<file path="config.mk">
export PLATFORM = asap7
export DESIGN_NAME = freq_calc
export DESIGN_NICKNAME = d
export VERILOG_FILES = /design/src/rtl/freq_calc.sv
export SDC_FILE = /design/constraint.sdc
export NUM_CORES = 1
export LEC_CHECK = 0
export ABC_AREA = 1
export BUFFER_PORTS_ARGS = -buffer_cell BUFx2_ASAP7_75t_R
export CAP_MARGIN = 20
export CORE_ASPECT_RATIO = 0.7
export CORE_UTILIZATION = 50
export CORNER = BC
export DETAILED_ROUTE_END_ITERATION = 8
export GPL_ROUTABILITY_DRIVEN = 0
export PLACE_DENSITY = 0.69
export SYNTH_ARGS = -nofsm -noshare
export SYNTH_HDL_FRONTEND = slang
export SYNTH_SLANG_ARGS = --single-unit
</file>
<file path="constraint.sdc">
# times in ps, capacitances in fF
create_clock -name clk -period 340 [get_ports clk]
set_input_delay 68 -clock clk [delete_from_list [all_inputs] [get_ports clk]]
set_output_delay 68 -clock clk [all_outputs]
set_load 2 [all_outputs]
</file>
<file path="src/rtl/freq_calc.sv">
// Frequency calculator: freq = F_CLK*M/N (truncated) after a gate_out falling edge,
// using a serial shift-add multiplier followed by a serial restoring divider.
module freq_calc #(
  parameter int F_CLK  = 50_000_000,
  parameter int MW     = 31,
  parameter int NW     = 27,
  parameter int QW     = 32,
  parameter int SETTLE = 4
) (
  input  logic          clk,
  input  logic          rst,
  input  logic          gate_out,
  input  logic [MW-1:0] M,
  input  logic [NW-1:0] N,
  output logic [QW-1:0] freq,
  output logic          freq_valid,
  output logic          busy,
  output logic          err_zero,
  output logic          ovf
);

  localparam int PW   = MW + 26;
  localparam int CMPW = NW + QW;
  localparam int CW   = 8;

  typedef enum logic [2:0] {IDLE, WAIT, MUL, CHK, DIV, DONE} state_t;

  state_t          state_q;
  logic [2:0]      sync_q;
  logic [CW-1:0]   cnt_q;
  logic [MW-1:0]   mr_q;
  logic [NW-1:0]   nr_q;
  logic [PW-1:0]   p_q;
  logic [PW-1:0]   mcand_q;
  logic [NW:0]     rem_q;
  logic [QW-1:0]   quo_q;
  logic [QW-1:0]   freq_q;
  logic            valid_q;
  logic            busy_q;
  logic            err_q;
  logic            ovf_q;

  logic            fall;
  logic [PW-1:0]   p_d;
  logic [NW+1:0]   trial;
  logic            geq;
  logic [NW:0]     rem_d;
  logic [QW-1:0]   quo_d;
  logic            ovfHit;

  // The dividend's low bits live in quo_q and shift into the remainder MSB first,
  // while quotient bits shift in from the bottom.
  always_comb begin
    fall   = sync_q[2] & ~sync_q[1];
    p_d    = mr_q[0] ? (p_q + mcand_q) : p_q;
    trial  = {rem_q, quo_q[QW-1]};
    geq    = (trial >= {2'b00, nr_q});
    rem_d  = geq ? (NW+1)'(trial - {2'b00, nr_q}) : (NW+1)'(trial);
    quo_d  = {quo_q[QW-2:0], geq};
    ovfHit = ({{(CMPW-PW){1'b0}}, p_q} >= {nr_q, {QW{1'b0}}});
  end

  always_ff @(posedge clk or negedge rst) begin
    if (!rst) begin
      state_q <= IDLE;
      sync_q  <= '0;
      cnt_q   <= '0;
      mr_q    <= '0;
      nr_q    <= '0;
      p_q     <= '0;
      mcand_q <= '0;
      rem_q   <= '0;
      quo_q   <= '0;
      freq_q  <= '0;
      valid_q <= 1'b0;
      busy_q  <= 1'b0;
      err_q   <= 1'b0;
      ovf_q   <= 1'b0;
    end else begin
      sync_q  <= {sync_q[1:0], gate_out};
      valid_q <= 1'b0;
      unique case (state_q)
        IDLE: begin
          if (fall) begin
            state_q <= WAIT;
            cnt_q   <= CW'(SETTLE - 1);
          end
        end
        WAIT: begin
          if (cnt_q != '0) begin
            cnt_q <= cnt_q - 1'b1;
          end else begin
            mr_q    <= M;
            nr_q    <= N;
            p_q     <= '0;
            mcand_q <= PW'(F_CLK);
            cnt_q   <= CW'(MW - 1);
            if (N == '0) begin
              state_q <= DONE;
              freq_q  <= '0;
              err_q   <= 1'b1;
              ovf_q   <= 1'b0;
              valid_q <= 1'b1;
            end else begin
              state_q <= MUL;
              busy_q  <= 1'b1;
            end
          end
        end
        MUL: begin
          p_q     <= p_d;
          mcand_q <= mcand_q << 1;
          mr_q    <= mr_q >> 1;
          if (cnt_q == '0) state_q <= CHK;
          else             cnt_q   <= cnt_q - 1'b1;
        end
        // Quotient fits in QW bits only if P < N*2^QW; otherwise saturate early.
        CHK: begin
          if (ovfHit) begin
            state_q <= DONE;
            freq_q  <= '1;
            ovf_q   <= 1'b1;
            err_q   <= 1'b0;
            valid_q <= 1'b1;
            busy_q  <= 1'b0;
          end else begin
            state_q <= DIV;
            rem_q   <= (NW+1)'(p_q[PW-1:QW]);
            quo_q   <= p_q[QW-1:0];
            cnt_q   <= CW'(QW - 1);
          end
        end
        DIV: begin
          rem_q <= rem_d;
          quo_q <= quo_d;
          if (cnt_q == '0) begin
            state_q <= DONE;
            freq_q  <= quo_d;
            err_q   <= 1'b0;
            ovf_q   <= 1'b0;
            valid_q <= 1'b1;
            busy_q  <= 1'b0;
          end else begin
            cnt_q <= cnt_q - 1'b1;
          end
        end
        DONE:    state_q <= IDLE;
        default: state_q <= IDLE;
      endcase
    end
  end

  assign freq       = freq_q;
  assign freq_valid = valid_q;
  assign busy       = busy_q;
  assign err_zero   = err_q;
  assign ovf        = ovf_q;

endmodule

</file>
-- After elaboration in Yosys (flattened, before gate mapping)
Index checks and enable logic that the tools add are counted.
Widths: inputs -> output; s select.
- bits in registers: 282
- input port bits: 61
- output and inout port bits: 36
- word-level logic and storage cells: 99
- add/sub/neg operators: 3
- $lt $le $gt $ge: 2
- equal/unequal tests: 14
- mux-type cells: 46
- bitwise logic cells: 3
- reduce and logical (&&, ||, !) cells: 17
- operators with widths (operator ; count):
    $pmux 57 s2 ; 2
    $mux 57 ; 3
    $mux 32 ; 5
    $pmux 32 s3 ; 1
    $pmux 32 s2 ; 1
    $pmux 31 s2 ; 1
    $ge 57x59->1 ; 1
    $add 57x57->57 ; 1
    $mux 28 ; 2
    $pmux 28 s2 ; 1
    $mux 8 ; 4
    $pmux 8 s4 ; 1
    $mux 31 ; 1
    $ge 29x27->1 ; 1
    $sub 28x27->28 ; 1
    $logic_not 27->1 ; 1
    $ne 2x2->1 const B ; 10
    $mux 3 ; 5
    $pmux 3 s5 ; 1
    $mux 1 ; 14
    $pmux 1 s3 ; 4
    $reduce_and 5->1 ; 2
    $logic_not 8->1 ; 1
    $reduce_and 4->1 ; 2
    other kinds (14) ; 19

-- Longest topological paths before layout
Gate-level depths: netlist (run 1).
- depth in word-level cells: 4
- depth in mapped cells: 15
- mapped depth without buffers: 13

-- Worst setup path before layout (run 1)
No wires, ideal clock.
- path type: input-to-reg
- from: in N[14]
- to: reg err_q (netlist: err_zero)
- arrival time: 253.5 ps
- slack: 80.9 ps
- cell stages on the path: 8
- cells stage by stage: OR5x1 OR4x1 OAI21x1 BUFx2 INVx1 BUFx2 OAI21x1 NAND2x2
- word-level cells in the longest chain between the ends: 3
- ends and longest elaborated chain (element ; RTL line ; RTL):
    start, declared ; 14 ; input logic [NW-1:0] N,
    $logic_not 27->1 ; 98 ; if (N == '0) begin
    $ne 2x2->1 (no source line) ; n/a ;
    $reduce_and 5->1 (no source line) ; n/a ;
    end signal, assigned ; 101 ; err_q <= 1'b1;
    end signal, assigned ; 123 ; err_q <= 1'b0;
    end signal, assigned ; 139 ; err_q <= 1'b0;
    end, declared ; 40 ; logic err_q;
No other way between the ends.
A chain may end at the register's enable or synchronous reset.

-- Final worst setup path (run 1)
- from: reg nr_q[12]
- to: reg rem_q[1]
- word-level cells in the longest chain between the ends: 3
- elaborated cells between the ends (all ways): 6
- those cells by class: order compare: 2; eq/ne: 1; mux: 2; reduce/logical: 1
- ends and longest elaborated chain (element ; RTL line ; RTL):
    start, declared ; 32 ; logic [NW-1:0] nr_q;
    start signal, assigned ; 69 ; nr_q <= '0;
    start signal, assigned ; 94 ; nr_q <= N;
    $ge 57x59->1 or $ge 29x27->1 (tied branches) ; 60, 57 ;
    $ne 2x2->1 (no source line) or $mux 28 (tied branches) ; n/a ;
    $reduce_and 2->1 (no source line) or $pmux 28 s2 (tied branches) ; n/a ;
    end signal, assigned ; 128 ; rem_q <= (NW+1)'(p_q[PW-1:QW]);
    end signal, assigned ; 134 ; rem_q <= rem_d;
    end, declared ; 35 ; logic [NW:0] rem_q;
Parallel ways exist; a longest one is shown, timed or not.

==> results.cfg, run 1 <==
[place]
dp.cells = 3006
dpl.hpwl_um = 5831
placed_area_um2 = 340.3
pre_cts_slack_ps = 45.29
port_buffers = 96

[worst_setup_path]
arrival_ps = 368
critPathKind = register to register
worstPathRequired_ps = 391
end_kind = register
start_kind = register
crit_fanout = 33

[clocking]
postCtsSetupBuffers = 0
cts-buffers-inserted = 16
clkLatencyLatePin_ps = 68
post_cts_resize_count = 0
cts_buffer_depth = 3
cts_tree = done
cts-root-buf = BUFx8
ctsHoldBuffers = 1
clock-sinks = 268
htreeDepth = 1
path_clk_slew_ps = 15

[finish]
drive_gt1_share_pct = 18.62
final_util_pct = 54.40
layout.nets = 2892
antenna_cells = 0
fin_cells = 3032
syn2layout_area_growth_pct = 7.897
finalInstanceArea_um2 = 346.4
nFillCells = 3369

[yosys]
ys_ff_latch = 268
synthAdderAreaFrac_pct = 1.231
postSynthAreaPerCell_um2 = 0.1276
synth-xor-area-share_pct = 6.657
yosysMostFrequentCell = INVx1
synthArstFlopShare_pct = 100.0
synth_ff_type = DFFASRHQNx1
synthTopCellsByCount = 364 x INVx1, 294 x NOR2x1, 268 x DFFASRHQNx1
synth_compound_area_share_pct = 27.09
netlist.area_leader.share_pct = 31.64
synth_cells = 2516
synth_comb_area_leader = compound AO/OA/AOI/OAI gates
synth_top_cell_by_area = DFFASRHQNx1
yosysUniqueCellTypes = 45
yosysWarnings = 1
synthTopCellsByArea = DFFASRHQNx1 32%, OAI21x1 9.2%, NOR2x1 8.0%
synthesis.area_um2 = 321.1
yosys.area_share.simple_pct = 24.79
ys_seq_area_share_pct = 31.64

[route]
vias = 23080
drt_first_iter_violations = 575
drcViolationCount = 0
wl_m2_um = 3161
routed_wl_um = 7335
wl_m3_um = 3103
vias_per_cell = 7.611
m4WireLength_um = 949
ant_nets = 0
drtPass1Iterations = 4
wl_per_cell_um = 2.419

[pwr]
p_per_area_nw_per_um2 = 27600
leakage_nw = 184.2
vdd_drop_max_uv = 16620
power_mw = 9.562

[global_route]
grt_overflow = 0
grt_use_total_pct = 11.73
grt_pass1_vias = 20370
grt_max_degree = 63
grt_pass1_wl_um = 11250

[sta]
slew_violations = 0
rsz0062_at_grt = false
fin_ws_ps = 22.46
setup_viol = 0
hold_violations = 0
period_minus_slack_ps = 317.5
skew_ps = 7.045
whs_ps = 6.314
fin_crit_sh_pct = 93.39
max_freq_mhz = 3149
tightest_slew_ps = 186.9
relSlewSlack_pct = 41.61
tns_ps = 0

[die]
initial_core_util_pct = 50.41
die_x_um = 32.29
core_region_area_um2 = 636.9
io_pins = 97
die_area_um2 = 749.1
die_h_um = 23.20
rows = 78

[flow_run]
maxCapViolCount = 0

[worst_hold_path]
worstHoldPathType = input pin to asynchronous set/reset pin

[status]
status = finished clean
-- cells by family after synthesis --
group,after synthesis
flip-flops,268
AND/OR/NAND/NOR,815
buffers and inverters,499
adder cells (fa/ha/maj),29
AO/OA/AOI/OAI,771
other,1
XOR/XNOR,133
-- layout by cell type (no fill, tap or decap), types with 9 or more instances in the layout --
cell type,n
OR4x1,9
MAJx2,27
OAI22x1,31
NOR3x1,10
AO21x1,179
XNOR2x2,53
AOI22x1,19
NAND2x2,30
OAI21x1,252
XOR2x2,77
NAND2x1,245
OA21x2,19
DFFASRHQNx1,268
BUFx6f,15
AOI21x1,209
NAND3x2,10
OR2x2,11
AO22x1,52
NAND3x1,39
BUFx16f,14
TIEHIx1,268
AND2x2,98
BUFx3,40
BUFx2,100
INVx1,363
AND3x1,56
NOR2x1,294
NOR2x2,9
-- flip-flops by register name (all words and copies together), names as in the netlist --
signal	flops
mcand_q	50
p_q	50
freq	32
quo_q	32
mr_q	31
rem_q	28
nr_q	27
cnt_q	8
state_q	3
sync_q	3
busy	1
err_zero	1
freq_valid	1
ovf	1
-- power by group --
part | internal, mW | switching [mW]
registers | 1.59 | 0.516
clock network | 0.485 | 0.432
logic | 2.52 | 4.02
total | 4.59 | 4.97
-- critical path, cell delays in order (launching register included) --
cell and delay (ps):
DFFASRHQNx1 67, XOR2x2 40, NOR2x2 15, NAND2x2 13, INVx1 12, AOI21x1 24
AOI21x1 15, NOR2x2 14, BUFx6f 24, OR2x2 28, AOI21x1 8, AOI21x1 10
-- per-layer routing --
metal / track usage [%] / share of wire, % / vias up
M3: 20.41 / 42 / 1489
M5: 1.252 / 1.6 / 0
M4: 2.839 / 13 / 97
M2: 33.46 / 43 / 13050
M6: 0 / 0 / 0
M1: - / - / 8445
M7: 0 / 0 / -
-- worst paths after layout --
kind | startpoint | to | slack [ps] | cells past startpoint
min | rst | freq[16] | 6 | 1
min reg2reg | sync_q[0] | sync_q[1] | 32 | 1
max | nr_q[12] | rem_q[1] | 22 | 11
min in group clk | gate_out | sync_q[0] | 13 | 2
max reg2reg | nr_q[12] | rem_q[1] | 22 | 11
max in group asynchronous | rst | mr_q[27] | 204 | 3
-- area by class of cell --
| cell class | count | area [um^2] | share of cell area [%] |
|---|---|---|---|
| clock buffers | 24 | 5.949 | 1.717 |
| well taps | 196 | 5.715 | 1.650 |
| tie cells | 268 | 11.72 | 3.384 |
| clock inverters | 1 | 0.1021 | 0.02946 |
| repair buffers | 152 | 12.80 | 3.695 |
| multi-input cells | 1748 | 191.9 | 55.39 |
| flip-flops and latches | 268 | 101.6 | 29.33 |
| inverters | 375 | 16.66 | 4.811 |
Note: power is estimated with default switching activity, not from simulation.
==> inputs of run 2 (changes only) <==
- CORE_UTILIZATION: 50 -> 33
- PLACE_DENSITY: 0.69 -> not set
==> run 2 against run 1 <==
Effect of this change:
- register-to-register slack better by 14 ps
- clock skew grew 0.34 ps
- core utilization decreased by 18 points
- sequential power is essentially flat
- clock power is 7.1% higher
- critical path type unchanged
- critical endpoint is now quo_q[18]
==> results.cfg, run 2 (synthesized netlist as in run 1, its figures left out) <==
[pwr]
power_mw = 9.593
p_per_area_nw_per_um2 = 27470
leakage_nw = 185.7
vdd_drop_max_uv = 11800

[worst_setup_path]
worstRegToRegCells = 12
r2r-end = quo_q[18]
critPathKind = register to register
start_kind = register
worstPathRequired_ps = 392
crit_fanout = 44
r2r_slack_ps = 36
r2r_start = nr_q[21]
arrival_ps = 355
cp-startpoint = nr_q[21]
end_kind = register

[die]
die_x_um = 39.28
die_h_um = 28.10
rows = 96
io_pins = 97
initial_core_util_pct = 33.29
die_area_um2 = 1104
core_region_area_um2 = 964.4

[global_route]
grt_max_degree = 58
grt_overflow = 0
grt_pass1_vias = 19590
grt_pass1_wl_um = 11350
grt_use_total_pct = 8.117

[place]
pre_cts_slack_ps = 45.90
port_buffers = 96
placed_area_um2 = 342.1
dpl.hpwl_um = 5979

[clocking]
postCtsSetupBuffers = 0
path_clk_slew_ps = 15
cts_buffer_depth = 3
cts-buffers-inserted = 17
cts_tree = done
htreeDepth = 1
clock-sinks = 268
cts-root-buf = BUFx8
ctsHoldBuffers = 1
post_cts_resize_count = 0
clkLatencyLatePin_ps = 71

[route]
vias_per_cell = 7.326
drcViolationCount = 0
vias = 22620
drtPass1Iterations = 5
wl_per_cell_um = 2.446
routed_wl_um = 7552
ant_nets = 0
drt_first_iter_violations = 360

[worst_hold_path]
worstHoldPathType = input pin to register
hold_depth = 2
whs_endpoint = sync_q[0]
hp-start = gate_out

[sta]
period_minus_slack_ps = 303.9
tightest_slew_ps = 164.3
skew_ps = 7.381
max_freq_mhz = 3291
fin_crit_sh_pct = 89.38
rsz0062_at_grt = false
tns_ps = 0
fin_ws_ps = 36.10
setup_viol = 0
relSlewSlack_pct = 48.67
hold_violations = 0
slew_violations = 0
whs_ps = 10.63

[finish]
syn2layout_area_growth_pct = 8.751
finalInstanceArea_um2 = 349.2
top_regs = mcand_q: 50 flops, p_q: 50 flops
antenna_cells = 0
layout_common_cells = 363 x INVx1, 294 x NOR2x1, 268 x DFFASRHQNx1, 268 x TIEHIx1, 252 x OAI21x1
drive_gt1_share_pct = 18.93
layout.nets = 2899
final_common_cell = INVx1

[status]
status = finished clean

[flow_run]
maxCapViolCount = 0
-- run 2: routing by layer --
metal	vias up	GRT usage (%)	wire (um)
M7	-	0	0
M6	0	0	0
M5	0	0.7769	102
M4	93	2.163	804
M3	1135	13.34	3063
M2	12930	23.90	3582
M1	8462	-	-
-- run 2: where the power goes --
group,switching [mW],leakage [nW],internal [mW],total (mW)
clock,0.471,6.43,0.510,0.982
combinational,4.01,150,2.50,6.51
sequential,0.509,29.1,1.59,2.10
-- run 2: cell type report --
class	instances	area [um^2]
Fill cell	4804	615.2
Multi-Input combinational cell	1748	191.9
Sequential cell	268	101.6
Inverter	375	16.66
Timing Repair Buffer	158	13.37
Tie cell	268	11.72
Tap cell	241	7.028
Clock buffer	24	6.094
Clock inverter	6	0.8165
-- run 2: critical path, stage by stage, from the launching register on --
cell and delay [ps]:
DFFASRHQNx1 64, XOR2x1 23, NOR2x1 15, NAND2x1 11
NAND2x1 8, AOI21x1 12, OAI21x1 13, INVx1 11
OAI21x1 17, OAI21x1 28, BUFx6f 31, NAND2x1 15
OAI21x1 8
-- run 2: worst max-delay path by stage --
stage	endpoint	slack, ps	depth (start not counted)
after floorplan	err_zero	81	8
final	quo_q[18]	36	12
after global routing	mr_q[4]	25	11
after CTS	quo_q[25]	41	11
after detailed placement	mr_q[4]	46	11
after global placement	mr_q[4]	50	11
-- run 2: per-stage QoR --
| step | cells | utilization, % |
|---|---|---|
| global route | 3088 | 36.21 |
| CTS | 3087 | 36.20 |
| global placement | 3056 | 35.47 |
| finish | 3088 | 36.21 |
| detailed placement | 3056 | 35.47 |
| floorplan | 2783 | - |
==> inputs of run 3 (changes only) <==
- GPL_TIMING_DRIVEN: not set -> 0
- SLEW_MARGIN: not set -> 20
==> run 3 against run 2 <==
Effect of this change:
- flip-flop and latch count unchanged
- global-route usage up 0.42 points
- combinational power up 5.8%
- highest routed layer unchanged
- critical path type unchanged
- setup slack worse by 19 ps
- sequential power down 5%
- final cell count up 2.2%
- maximum frequency down 6.0%
==> results.cfg, run 3 (synthesized netlist as in run 1, its figures left out) <==
[sta]
rsz0062_at_grt = false
tightest_slew_ps = 204.4
fin_crit_sh_pct = 95.09
relSlewSlack_pct = 36.12
slew_violations = 0
max_freq_mhz = 3093
tns_ps = 0
skew_ps = 12.81
setup_viol = 0
period_minus_slack_ps = 323.3
hold_violations = 0

[route]
ant_nets = 0
drcViolationCount = 0
routed_wl_um = 7940
drt_first_iter_violations = 420
wl_per_cell_um = 2.517
vias_per_cell = 7.289
vias = 23000
drtPass1Iterations = 4

[worst_setup_path]
crit_chain = INVx1, AND3x1, BUFx3, INVx4, NOR2x1, INVx1, NAND2x2, INVx2, BUFx4f, BUFx6f, NAND2x1, OAI21x1
start_kind = register
cp_slowest_cell = DFFASRHQNx1
cpMostUsedCell = INVx1
end_kind = register
crit_buf_inv = 7
critPathKind = register to register
crit_fanout = 10
arrival_ps = 386
worstRegToRegCells = 12
critical-path-top-delay-family = buffers and inverters
slowest_delay_ps = 51
r2r_slack_ps = 17
r2r_start = state_q[1]
worstPathRequired_ps = 403
r2r-end = p_q[40]

[die]
core_region_area_um2 = 964.4
rows = 96
io_pins = 97
initial_core_util_pct = 33.29
die_area_um2 = 1104
die_x_um = 39.28
die_h_um = 28.10

[finish]
drive_gt1_share_pct = 20.76
layout.area.seq_um2 = 101.6
final_common_cell = INVx1
top_regs = mcand_q: 50 flops, p_q: 50 flops
finalInstanceArea_um2 = 355.1
antenna_cells = 0
syn2layout_area_growth_pct = 10.61
layout.nets = 2966
final_util_pct = 36.83
nFillCells = 4884
multi_input_area_um2 = 191.9
layout_common_cells = 364 x INVx1, 294 x NOR2x1, 268 x DFFASRHQNx1, 268 x TIEHIx1, 252 x OAI21x1

[clocking]
post_cts_resize_count = 0
postCtsSetupBuffers = 0
cts_buffer_depth = 3
htreeDepth = 1
cts-buffers-inserted = 17
clkLatencyLatePin_ps = 75
cts-root-buf = BUFx8
clock-sinks = 268
cts_tree = done
path_clk_slew_ps = 13

[global_route]
grt_max_degree = 93
grt_pass1_wl_um = 11790
grt_overflow = 0
grt_use_total_pct = 8.536
grt_pass1_vias = 20020

[worst_hold_path]
whs_endpoint = sync_q[0]
hp-start = gate_out
hold_depth = 2
worstHoldPathType = input pin to register

[pwr]
leakage_nw = 190.9
p_comb_share_pct = 69.8
swShare_pct = 51.59
seqPwrFrac_pct = 20.1
p_per_area_nw_per_um2 = 27800
p_switching_mw = 5.092
p_int_mw = 4.779
clkPwrFrac_pct = 10.1
vdd_drop_max_uv = 9701

[flow_run]
maxCapViolCount = 0

[place]
port_buffers = 96
placed_area_um2 = 347.8
dpl.hpwl_um = 6470

[status]
status = finished clean
==> run 3: area by class of cell <==
| class | instances | share of cell area, % |
|---|---|---|
| repair buffers | 101 | 2.381 |
| multi-input cells | 1748 | 54.03 |
| flip-flops and latches | 268 | 28.61 |
| clock buffers | 25 | 1.798 |
| tie cells | 268 | 3.301 |
| clock inverters | 5 | 0.1478 |
| inverters | 375 | 4.688 |
| plain buffers | 124 | 3.071 |
| well taps | 241 | 1.979 |
==> run 3: what timing repair did <==
item / in CTS / in global routing
hold buffers: 1 / 0
setup endpoints to repair: 0 / 0
endpoints found under the hold margin: 1 / 0
==> run 3: stage by stage <==
| stage | instances | power, mW | worst slack, ps | hold WS (ps) |
|---|---|---|---|---|
| 6_report | 3155 | 9.872 | 16.70 | 9.144 |
| 5_1_grt | 3155 | 10.25 | 6.346 | 3.826 |
| 4_1_cts | 3154 | 9.894 | 27.43 | 3.443 |
| 3_5_place_dp | 3123 | 8.888 | 21.66 | 32.84 |
| 3_3_place_gp | 3120 | 8.868 | -103.4 | 32.30 |
| 2_1_floorplan | 2783 | 7.990 | 80.91 | 30.83 |
==> run 3: layer usage <==
metal / wire length [um] / global-route usage (%) / vias to the layer above
M1: - / - / 8596
M2: 3725 / 24.71 / 13180
M3: 3321 / 14.60 / 1125
M7: 0 / 0 / -
M5: 116 / 0.8596 / 0
M6: 0 / 0 / 0
M4: 776 / 1.938 / 93
==> run 3: how the worst max path moves through the flow <==
stage / start / endpoint / slack [ps] / depth (start not counted)
floorplan: N[14] / err_zero / 81 / 8
global placement: rst / mr_q[12] / -103 / 1
detailed placement: N[4] / freq[5] / 22 / 9
CTS: state_q[1] / p_q[43] / 27 / 12
global route: state_q[1] / p_q[43] / 6 / 12
finish: state_q[1] / p_q[40] / 17 / 12
==> run 3: power by group through the flow <==
stage                     clock (mW)  combinational [mW]  sequential, mW
after floorplan                    0                6.03            1.96
after global placement             0                6.85            2.02
after detailed placement           0                6.88            2.01
after CTS                       1.01                6.89            1.99
after global routing            1.05                7.18            2.01
final                          0.997                6.89            1.99
